## src/rtl/fir_decim_requant.sv

```systemverilog
// fir_decim_requant
// Decimating requantiser placed after the symmetric odd FIR. It keeps one
// sample out of every DECIM valid inputs (the one at index PHASE), then rounds
// it half-up, shifts it right arithmetically by SHIFT and saturates it to
// OUT_WIDTH bits. Results go into a 2-entry FIFO with a valid/ready handshake
// toward the consumer.
// The FIR upstream cannot be stalled. When a result arrives at a full FIFO
// that is not being popped, the result is dropped and the sticky overrun flag
// is set.
// Optional build macro FIR_DECIM_REQUANT_SAT_CNT_EN adds a 16-bit saturating
// counter, sat_cnt, of clipped stage-1 samples. The counter is cleared by
// clr_overrun.
// The reset, arst_n, is synchronous and active low.

module fir_decim_requant #(
  parameter int IN_WIDTH  = 25,
  parameter int OUT_WIDTH = 16,
  parameter int SHIFT     = 8,
  parameter int DECIM     = 4,
  parameter int PHASE     = 0
) (
  input  logic                        clk,
  input  logic                        arst_n,
  input  logic signed [IN_WIDTH-1:0]  data_in,
  input  logic                        valid_in,
  output logic signed [OUT_WIDTH-1:0] data_out,
  output logic                        valid_out,
  input  logic                        ready_in,
  output logic                        sat_out,
  output logic                        overrun,
`ifdef FIR_DECIM_REQUANT_SAT_CNT_EN
  output logic [15:0]                 sat_cnt,
`endif
  input  logic                        clr_overrun
);

  // ---------------------------------------------------------------------------
  // Derived constants
  // ---------------------------------------------------------------------------
  // Phase counter width (at least one bit so DECIM = 1 still elaborates)
  localparam int PW = (DECIM > 1) ? $clog2(DECIM) : 1;
  // One guard bit above the input so the rounding add cannot wrap
  localparam int RW = IN_WIDTH + 1;

  localparam logic [PW-1:0] PHASE_L = PW'(PHASE);
  localparam logic [PW-1:0] LAST_L  = PW'(DECIM - 1);

  // Half an LSB of the shifted result; zero when no shift is applied
  localparam logic signed [RW-1:0] RND =
    (SHIFT > 0) ? RW'(longint'(1) << ((SHIFT > 0) ? SHIFT - 1 : 0)) : '0;

  // Saturation limits at the wide width (for compare) and at output width
  localparam logic signed [RW-1:0] SAT_MAX = RW'((longint'(1) << (OUT_WIDTH - 1)) - 1);
  localparam logic signed [RW-1:0] SAT_MIN = ~SAT_MAX;

  localparam logic signed [OUT_WIDTH-1:0] OUT_MAX = {1'b0, {(OUT_WIDTH-1){1'b1}}};
  localparam logic signed [OUT_WIDTH-1:0] OUT_MIN = {1'b1, {(OUT_WIDTH-1){1'b0}}};

  // ---------------------------------------------------------------------------
  // Phase selection
  // ---------------------------------------------------------------------------
  logic [PW-1:0] r_phase;
  logic          w_keep;

  // Count valid input samples modulo DECIM; idle cycles do not advance
  always_ff @(posedge clk) begin
    if (!arst_n) begin
      r_phase <= '0;
    end else if (valid_in) begin
      r_phase <= (r_phase == LAST_L) ? '0 : r_phase + PW'(1);
    end
  end

  assign w_keep = valid_in && (r_phase == PHASE_L);

  // ---------------------------------------------------------------------------
  // Stage 1: round, shift, saturate
  // ---------------------------------------------------------------------------
  logic signed [RW-1:0]        w_ext;
  logic signed [RW-1:0]        w_rnd;
  logic signed [RW-1:0]        w_q;
  logic signed [OUT_WIDTH-1:0] w_req_data;
  logic                        w_req_sat;

  assign w_ext = {data_in[IN_WIDTH-1], data_in};
  assign w_rnd = w_ext + RND;
  assign w_q   = w_rnd >>> SHIFT;

  // Clip the shifted value into the signed OUT_WIDTH range and flag clipping
  always_comb begin
    w_req_data = w_q[OUT_WIDTH-1:0];
    w_req_sat  = 1'b0;
    if (w_q > SAT_MAX) begin
      w_req_data = OUT_MAX;
      w_req_sat  = 1'b1;
    end else if (w_q < SAT_MIN) begin
      w_req_data = OUT_MIN;
      w_req_sat  = 1'b1;
    end
  end

  logic                        r_s1_valid;
  logic signed [OUT_WIDTH-1:0] r_s1_data;
  logic                        r_s1_sat;

  // Register the requantised kept sample together with its clip flag
  always_ff @(posedge clk) begin
    if (!arst_n) begin
      r_s1_valid <= 1'b0;
      r_s1_data  <= '0;
      r_s1_sat   <= 1'b0;
    end else begin
      r_s1_valid <= w_keep;
      if (w_keep) begin
        r_s1_data <= w_req_data;
        r_s1_sat  <= w_req_sat;
      end
    end
  end

  // ---------------------------------------------------------------------------
  // Stage 2: 2-entry FIFO, head register drives the outputs
  // ---------------------------------------------------------------------------
  logic [1:0]                  r_count;
  logic signed [OUT_WIDTH-1:0] r_head_data;
  logic                        r_head_sat;
  logic signed [OUT_WIDTH-1:0] r_tail_data;
  logic                        r_tail_sat;
  logic                        w_pop;
  logic                        w_push;
  logic                        w_drop;

  assign w_pop  = (r_count != 2'd0) && ready_in;
  // A full FIFO still accepts a push when the head leaves in the same cycle
  assign w_push = r_s1_valid && ((r_count != 2'd2) || w_pop);
  assign w_drop = r_s1_valid && (r_count == 2'd2) && !w_pop;

  // Update the head/tail entries and the occupancy count
  always_ff @(posedge clk) begin
    if (!arst_n) begin
      r_count     <= 2'd0;
      r_head_data <= '0;
      r_head_sat  <= 1'b0;
      r_tail_data <= '0;
      r_tail_sat  <= 1'b0;
    end else begin
      case (r_count)
        2'd0: begin
          if (w_push) begin
            r_head_data <= r_s1_data;
            r_head_sat  <= r_s1_sat;
            r_count     <= 2'd1;
          end
        end
        2'd1: begin
          case ({w_push, w_pop})
            2'b11: begin
              // Head leaves, new sample becomes the head directly
              r_head_data <= r_s1_data;
              r_head_sat  <= r_s1_sat;
            end
            2'b01: begin
              // Head register keeps its last value while empty
              r_count <= 2'd0;
            end
            2'b10: begin
              r_tail_data <= r_s1_data;
              r_tail_sat  <= r_s1_sat;
              r_count     <= 2'd2;
            end
            default: begin
            end
          endcase
        end
        2'd2: begin
          if (w_pop) begin
            r_head_data <= r_tail_data;
            r_head_sat  <= r_tail_sat;
            if (w_push) begin
              r_tail_data <= r_s1_data;
              r_tail_sat  <= r_s1_sat;
            end else begin
              r_count <= 2'd1;
            end
          end
        end
        default: begin
          r_count <= 2'd0;
        end
      endcase
    end
  end

  assign valid_out = (r_count != 2'd0);
  assign data_out  = r_head_data;
  assign sat_out   = r_head_sat;

  // ---------------------------------------------------------------------------
  // Sticky overrun flag
  // ---------------------------------------------------------------------------
  logic r_overrun;

  // A drop takes priority over a clear arriving in the same cycle
  always_ff @(posedge clk) begin
    if (!arst_n) begin
      r_overrun <= 1'b0;
    end else if (w_drop) begin
      r_overrun <= 1'b1;
    end else if (clr_overrun) begin
      r_overrun <= 1'b0;
    end
  end

  assign overrun = r_overrun;

`ifdef FIR_DECIM_REQUANT_SAT_CNT_EN
  // ---------------------------------------------------------------------------
  // Saturation event counter (counts clipped stage-1 samples, even dropped ones)
  // ---------------------------------------------------------------------------
  logic [15:0] r_sat_cnt;

  // Count clipped samples leaving stage 1, holding at all-ones
  always_ff @(posedge clk) begin
    if (!arst_n) begin
      r_sat_cnt <= '0;
    end else if (clr_overrun) begin
      r_sat_cnt <= '0;
    end else if (r_s1_valid && r_s1_sat && (r_sat_cnt != 16'hFFFF)) begin
      r_sat_cnt <= r_sat_cnt + 16'd1;
    end
  end

  assign sat_cnt = r_sat_cnt;
`endif

endmodule

```

## config.mk

```make
export PLATFORM = asap7
export DESIGN_NAME = fir_decim_requant
export DESIGN_NICKNAME = d
export VERILOG_FILES = /design/src/rtl/fir_decim_requant.sv
export SDC_FILE = /design/constraint.sdc
export NUM_CORES = 1
export LEC_CHECK = 0
export BUFFER_PORTS_ARGS = -buffer_cell BUFx4_ASAP7_75t_R
export CAP_MARGIN = 20
export CORE_UTILIZATION = 55
export CORNER = TC
export DETAILED_ROUTE_END_ITERATION = 8
export HOLD_SLACK_MARGIN = 10.0
export PLACE_DENSITY = 0.78
export SLEW_MARGIN = 10
export SYNTH_ARGS = -nofsm -noshare
export SYNTH_HDL_FRONTEND = slang
export SYNTH_SLANG_ARGS = --single-unit
```

## constraint.sdc

```tcl
# times in ps, capacitances in fF
create_clock -name clk -period 300 [get_ports clk]
set_input_delay 60 -clock clk [delete_from_list [all_inputs] [get_ports clk]]
set_output_delay 60 -clock clk [all_outputs]
set_load 2 [all_outputs]
```

* Word-level counts from Yosys, hierarchy flattened
Index checks and enable logic that the tools add are counted. Widths: inputs -> output; s select.
Storage, ports and cells: logic and storage cells 70, register bits after elaboration 57, bits in latches 0, output and inout bits 19, bits in read-only memories 0, bits in writable memories 0, memories kept 0, bits of input ports 30
Cells by class: eq/ne operators 14, shifts and indexed selects 0, order comparisons 2, reductions and logical operators 16, bitwise operators 0, multiply operators 0, add/sub/neg operators 2, divide/modulo/power cells 0, multiplexer cells 26
Operators with widths (count):
- $mux 16 | 7
- $pmux 16 s3 | 1
- $pmux 16 s2 | 1
- $add 25x9->26 const B | 1
- $gt 18x16->1 const B | 1
- $lt 18x16->1 const B | 1
- $ne 2x2->1 const B | 6
- $reduce_and 4->1 | 3
- $mux 1 | 9
- $eq 2x2->1 const B | 4
- $mux 2 | 4
- $pmux 2 s3 | 1
- $reduce_bool 2->1 | 3
- $logic_and 1x1->1 | 5
- $eq 2x1->1 const B | 2
- $logic_not 2->1 | 2
- $pmux 2 s2 | 1
- $ne 3x2->1 const B | 1
- $pmux 1 s3 | 1
- $reduce_bool 3->1 | 1
- $add 2x1->2 const B | 1
- $ne 2x1->1 const B | 1
- $pmux 1 s2 | 1
- $logic_not 1->1 | 1
- $logic_or 1x1->1 | 1

* Logic depth before layout (Yosys ltp)
Gate-level depths: netlist (run 1).
depth after elaboration 7, depth in mapped cells 8, depth with buffers taken out 5

* Worst setup path after synthesis (run 1)
No wires, ideal clock.
kind input to register, start in data_in[11], end reg r_s1_data[10], buffers on the path 1, library setup time 20.3 ps, data required time 279.7 ps, arrival 260.8 ps, slack 19.0 ps, stages on the path 6, path through AND5x2 -> AND4x2 -> AO21x2 -> AND3x2 -> BUFx6f -> AO221x2
On the way: longest elaborated chain between the ends 4, elaborated cells between the ends (all ways) 5, classes of those cells add/sub: 1; order compare: 2; mux: 2
RTL lines:
- start, declared | line 24 | input logic signed [IN_WIDTH-1:0] data_in,
- $add 25x9->26 * | line 86 | assign w_rnd = w_ext + RND;
- $lt 18x16->1 | line 96 | end else if (w_q < SAT_MIN) begin
- $mux 16 | line 96
- $mux 16 * | line 93 | if (w_q > SAT_MAX) begin
- end signal, assigned | line 115 | r_s1_data <= w_req_data;
- end, declared | line 103 | logic signed [OUT_WIDTH-1:0] r_s1_data;
Mark *: on every way between the ends. The rest lies on a longest branch, timed or not. A chain may end at the register's enable or synchronous reset.

* Worst setup path after layout (run 1)
start reg r_count[1], end reg r_tail_data[4]
On the way: longest elaborated chain between the ends 7, elaborated cells between the ends (all ways) 14, classes of those cells eq/ne: 7; mux: 1; reduce/logical: 6
RTL lines:
- start, declared | line 124 | logic [1:0] r_count;
- start signal, assigned | line 141 | r_count <= 2'd0;
- start signal, assigned | line 152 | r_count <= 2'd1;
- start signal, assigned | line 164 | r_count <= 2'd0;
- $reduce_bool 2->1 | line 133 | assign w_pop = (r_count != 2'd0) && ready_in;
- $logic_and 1x1->1 | line 133
- $logic_or 1x1->1 | line 135 | assign w_push = r_s1_valid && ((r_count != 2'd2) || w_pop);
- $logic_and 1x1->1 | line 135
- $eq 2x2->1 | line 156 | case ({w_push, w_pop})
- $ne 2x2->1 (no source line)
- $reduce_and 4->1 (no source line)
- end signal, assigned | line 167 | r_tail_data <= r_s1_data;
- end signal, assigned | line 180 | r_tail_data <= r_s1_data;
- end, declared | line 127 | logic signed [OUT_WIDTH-1:0] r_tail_data;
Parallel ways exist; a longest one is shown, timed or not.

==> results of run 1 <==
==> how the worst min path moves through the flow <==
stage / start / end
floorplan: r_phase[1]$_SDFFE_PN0P_ / r_phase[1]$_SDFFE_PN0P_
global placement: r_phase[1]$_SDFFE_PN0P_ / r_phase[1]$_SDFFE_PN0P_
detailed placement: overrun$_SDFFE_PN0P_ / overrun$_SDFFE_PN0P_
CTS: arst_n / r_s1_valid$_SDFF_PN0_
global route: arst_n / r_s1_valid$_SDFF_PN0_
finish: arst_n / r_s1_valid$_SDFF_PN0_
==> per-stage QoR <==
stage	hold slack [ps]	setup slack, ps	power (mW)
6_report	31.7	19.7	0.479
3_5_place_dp	75.3	7.28	0.341
4_1_cts	29.9	17.2	0.481
3_3_place_gp	74.3	9.10	0.340
5_1_grt	27.3	9.14	0.492
2_1_floorplan	72.6	19.0	0.319
==> kinds of logic (layout without fill, tap and decap cells) <==
kind of cell	after synthesis	in the layout	share of synthesized area, %
simple gates	101	101	21.3
buf+inv	67	114	8.63
fa+ha+maj	1	1	0.299
flops	57	57	37.8
compound gates	83	83	25.7
xor+xnor	17	17	6.21
==> power breakdown <==
part / total, mW / internal, mW / leakage [nW] / switching (mW)
registers: 0.250 / 0.242 / 12.6 / 0.00831
clock network: 0.148 / 0.0695 / 1.54 / 0.0785
logic: 0.0812 / 0.0415 / 33.3 / 0.0397
==> synthesized netlist by cell type <==
cell type  number
DFFHQNx1       57
AND3x1         45
INVx1          42
OA21x2         26
NAND2x1        25
BUFx2          22
OA211x2        18
AOI221x1       17
AO221x2        11
XOR2x2         11
AND2x2          9
AND4x1          6
OR3x1           6
XNOR2x2         6
OAI21x1         4
AND5x1          3
AO221x1         2
AOI21x1         2
BUFx6f          2
NOR2x1          2
AND3x2          1
AND4x2          1
AND5x2          1
AO21x1          1
AO21x2          1
AO32x1          1
INVx2           1
MAJx2           1
NAND3x1         1
OR5x1           1
==> sequential cells by signal, summed over array words and instances (netlist names) <==
signal	count
r_tail_sat	1
overrun	1
r_count	2
sat_out	1
r_s1_data	16
r_tail_data	16
r_s1_sat	1
r_s1_valid	1
data_out	16
r_phase	2
==> metal layers <==
metal  track usage (%)  share of wire, %  vias to the layer above  wire, um
M7                   0                 0                        -         0
M6                   0                 0                        0         0
M5                3.24               2.8                        0        20
M4                1.79               6.3                       22        45
M3                14.4                47                      131       340
M2                17.6                43                     1599       311
M1                   -                 -                     1244         -
==> area by class of cell <==
type                            count  area, um2
Clock buffer                       15       1.36
Clock inverter                      1     0.0729
Fill cell                         418       25.7
Inverter                           43       1.90
Multi-Input combinational cell    202       23.5
Sequential cell                    57       16.6
Tap cell                           64       1.87
Timing Repair Buffer               55       5.53
==> flow_summary.toml, run 1 <==
[timing]
max_freq_mhz = 3570
fin_crit_sh_pct = 93.4
finalHoldViolCount = 0
final-setup-viol-count = 0
rsz0062_at_grt = "no"
tns_ps = 0
fin_crit_ps = 280
tightest_slew_ps = 92.7
max_slew_margin_pct = 71.0
finClkSkew_ps = 6.47
slew_viol_final = 0

[logic_synthesis]
synth_top_area_share_pct = 37.8
synthesis.nets = 356
synth_top_area_cell = "DFFHQNx1"
seq_area_frac_synth_pct = 37.8
synth_area_leaders = "DFFHQNx1 (38%), AND3x1 (9.0%), AOI221x1 (7.9%)"
synthesis.area_um2 = 43.9
synth_cells = 326
ys_seq_elements = 57
yosysWarnings = 1
syn_area_per_cell_um2 = 0.135
yosysUniqueCellTypes = 30

[final_layout]
layout_commonest_cell = "DFFHQNx1"
final_util_pct = 66.4
drive_gt1_share_pct = 42.4
final_cell_mix = "DFFHQNx1 (57), AND3x1 (45), INVx1 (42)"
final_cell_area_um2 = 50.8
final_nets = 398
fin_cells = 437
area_growth_pct = 15.8
n_antenna_cell = 0

[global_routing]
overflow = 0
grtUsageTotal_pct = 7.57
grt_max_degree = 42
grt_pass1_wl_um = 1210
grt_pass1_vias = 2794

[die]
rows = 32
fp.dieArea_um2 = 120
io_pins = 49
start_util_pct = 57.4
dieHeight_um = 10.9
core_area_um2 = 76.5
dieWidth_um = 10.9

[placement]
place.gp.congestion = 0.539
place_area_um2 = 49.4
dp_cells = 421
dp_hpwl_um = 527
numPortBuffers = 41

[setup_path]
r2r_cells = 6
worst-r2r-setup-slack_ps = 20
cp-start-kind = "flop"
cp.depth = 6
reg2reg_from = "r_count[1]$_SDFFE_PN0P_"
crit_slowest_cell = "DFFHQNx1"
path_max_fanout = 34
crit_buf_inv = 2
end_kind = "flop"
setup.worst_path.end = "r_tail_data[4]$_SDFFE_PN0P_"
critPathTopFamily = "flip-flops"
cp-startpoint = "r_count[1]$_SDFFE_PN0P_"
slowest_delay_ps = 74
arrival_ps = 328
crit_type = "flop to flop"
critical_path.cell_chain = "INVx1 > OR3x1 > AO21x1 > BUFx6f > NAND2x1 > OA211x2"
cp_data_required_time_ps = 347
r2r_end = "r_tail_data[4]$_SDFFE_PN0P_"

[drt]
wl_um = 717
wl_per_cell_um = 1.64
drc = 0
drt_pass1_iterations = 4
vias = 2996
via_per_inst = 6.86
postRouteAntennaNets = 0
drtIter0Drc = 135

[clock_tree]
cts_hold_buf = 0
postCtsSetupBuffers = 0
root_buffer = "BUFx2"
insertion_delay_ps = 61
post_cts_resized = 0
cts_sinks = 57
cts_made_buffers = 9
clock_path_buffers = 2
clk_pin_slew_ps = 30
cts_tree = "done"
cts_max_level = 3

[power_and_ir_drop]
irDropWorstVdd_uv = 2150
p_per_area_mw_per_mm2 = 9430
p_leak_nw = 47.5

[run_status]
status = "complete, no violations"

[worst_hold_path]
hold_path_class = "primary input to flop"
hold_depth = 2

[flow_run]
drv_cap = 0
(Power assumes the default switching activity.)
==> run 2: changes to the inputs <==
MAX_ROUTING_LAYER = M5   (was not set)
==> flow_summary.toml, run 2 (synthesis results as in run 1) <==
[timing]
final-setup-viol-count = 0
slew_viol_final = 0
rsz0062_at_grt = "no"
fin_crit_sh_pct = 94.2
finalHoldViolCount = 0
max_slew_margin_pct = 70.4
max_freq_mhz = 3540
fin_crit_ps = 283
tightest_slew_ps = 94.8
tns_ps = 0
finClkSkew_ps = 6.28

[power_and_ir_drop]
power_mw = 0.498
irDropWorstVdd_uv = 2590
p_leak_nw = 47.9
p_per_area_mw_per_mm2 = 9760

[setup_path]
arrival_ps = 329
crit_type = "flop to flop"
crit_slowest_cell = "DFFHQNx1"
reg2reg_from = "r_count[1]$_SDFFE_PN0P_"
cp_data_required_time_ps = 346
cp-start-kind = "flop"
path_max_fanout = 34
r2r_cells = 6
slowest_delay_ps = 74
r2r_end = "r_tail_data[9]$_SDFFE_PN0P_"
worst-r2r-setup-slack_ps = 17
critical_path.cell_chain = "INVx1 > OR3x1 > AO21x1 > BUFx6f > NAND2x1 > OA211x2"
end_kind = "flop"

[placement]
numPortBuffers = 41
dp_hpwl_um = 534
place_area_um2 = 49.4
dp_cells = 421
place.gp.congestion = 0.534

[worst_hold_path]
hold_path_class = "primary input to flop"
hold_depth = 2
min_from = "arst_n"
worstHoldEndpoint = "r_s1_valid$_SDFF_PN0_"

[drt]
dr_wl_m3_um = 341
drtIter0Drc = 99
wl_per_cell_um = 1.65
postRouteAntennaNets = 0
vias = 2949
routed-wl-m4_um = 35
wl_um = 719
drt_pass1_iterations = 4
wirelength_m2_um = 323
drc = 0
via_per_inst = 6.75

[clock_tree]
clock_path_buffers = 2
cts_sinks = 57
clk_pin_slew_ps = 30
post_cts_resized = 0
cts_made_buffers = 9
postCtsSetupBuffers = 0
cts_tree = "done"
cts_hold_buf = 0
root_buffer = "BUFx2"
cts_max_level = 3
insertion_delay_ps = 60

[final_layout]
drive_gt1_share_pct = 42.4
n_antenna_cell = 0
final_cell_area_um2 = 51.1
fin_cells = 437
layout_commonest_cell = "DFFHQNx1"
final_cell_mix = "DFFHQNx1 (57), AND3x1 (45), INVx1 (42)"
n_fill_cell = 402
area_growth_pct = 16.3
final_nets = 398

[die]
dieHeight_um = 10.9
rows = 32
core_area_um2 = 76.5
fp.dieArea_um2 = 120
start_util_pct = 57.4
dieWidth_um = 10.9
io_pins = 49

[run_status]
status = "complete, no violations"

[global_routing]
overflow = 0
grt_max_degree = 42
grt_pass1_vias = 2786
grt_pass1_wl_um = 1220
grtUsageTotal_pct = 9.91

[flow_run]
drv_cap = 0
## run 2: changes by cell type in the layout (fill, tap and decap cells not counted)
| cell | change |
|---|---|
| BUFx10 | +2 |
| BUFx4f | -1 |
| INVx3 | -1 |
## run 2: metrics by stage
stage | hold WS, ps | setup WS [ps] | util [%]
final | 32.2 | 17.3 | 66.7
after global routing | 28.9 | 8.73 | 66.7
after CTS | 31.2 | 18.6 | 66.7
after detailed placement | 75.7 | 6.00 | 64.6
after global placement | 74.3 | 9.07 | 64.6
after floorplan | 72.6 | 19.0 | -
## run 2: how the worst max path moves through the flow
stage                            startpoint                          end  slack [ps]  cells past startpoint
floorplan                       data_in[11]   r_s1_data[10]$_SDFFE_PN0P_          19                      6
global placement                data_in[11]    r_s1_data[2]$_SDFFE_PN0P_           9                      6
detailed placement               data_in[8]   r_s1_data[14]$_SDFFE_PN0P_           6                      6
CTS                 r_count[0]$_SDFFE_PN0P_                    valid_out          19                      3
global route        r_count[0]$_SDFFE_PN0P_                    valid_out           9                      3
finish              r_count[1]$_SDFFE_PN0P_  r_tail_data[9]$_SDFFE_PN0P_          17                      6
## run 2: critical path: cells and delay by family (launching register included)
kind                   cells  cell delay [ps]
buffers and inverters      2               65
AOI/OAI and AO/OA          2               53
DFF                        1               74
and+or+nand+nor            2               59
## run 2: area by class of cell
cell class / count / area [um2] / area share (%)
Tap cell: 64 / 1.87 / 3.66
Multi-Input combinational cell: 202 / 23.5 / 46.0
Timing Repair Buffer: 55 / 5.53 / 10.8
Clock buffer: 16 / 1.65 / 3.23
Sequential cell: 57 / 16.6 / 32.6
Inverter: 43 / 1.90 / 3.71
## run 2: report_power, final
group,total (mW),switching [mW],internal [mW],leakage (nW)
Sequential,0.250,0.00824,0.242,12.6
Combinational,0.0814,0.0399,0.0415,33.3
Clock,0.167,0.0769,0.0898,1.94
Total,0.498,0.125,0.373,47.9
## run 2: layer usage
metal  track usage, %  share of wire (%)  vias up
M7                  -                  0        -
M6                  -                  0        0
M5               2.80                2.6        0
M4               1.33                4.9       21
M3               14.4                 47      117
M2               18.7                 45     1567
M1                  -                  -     1244
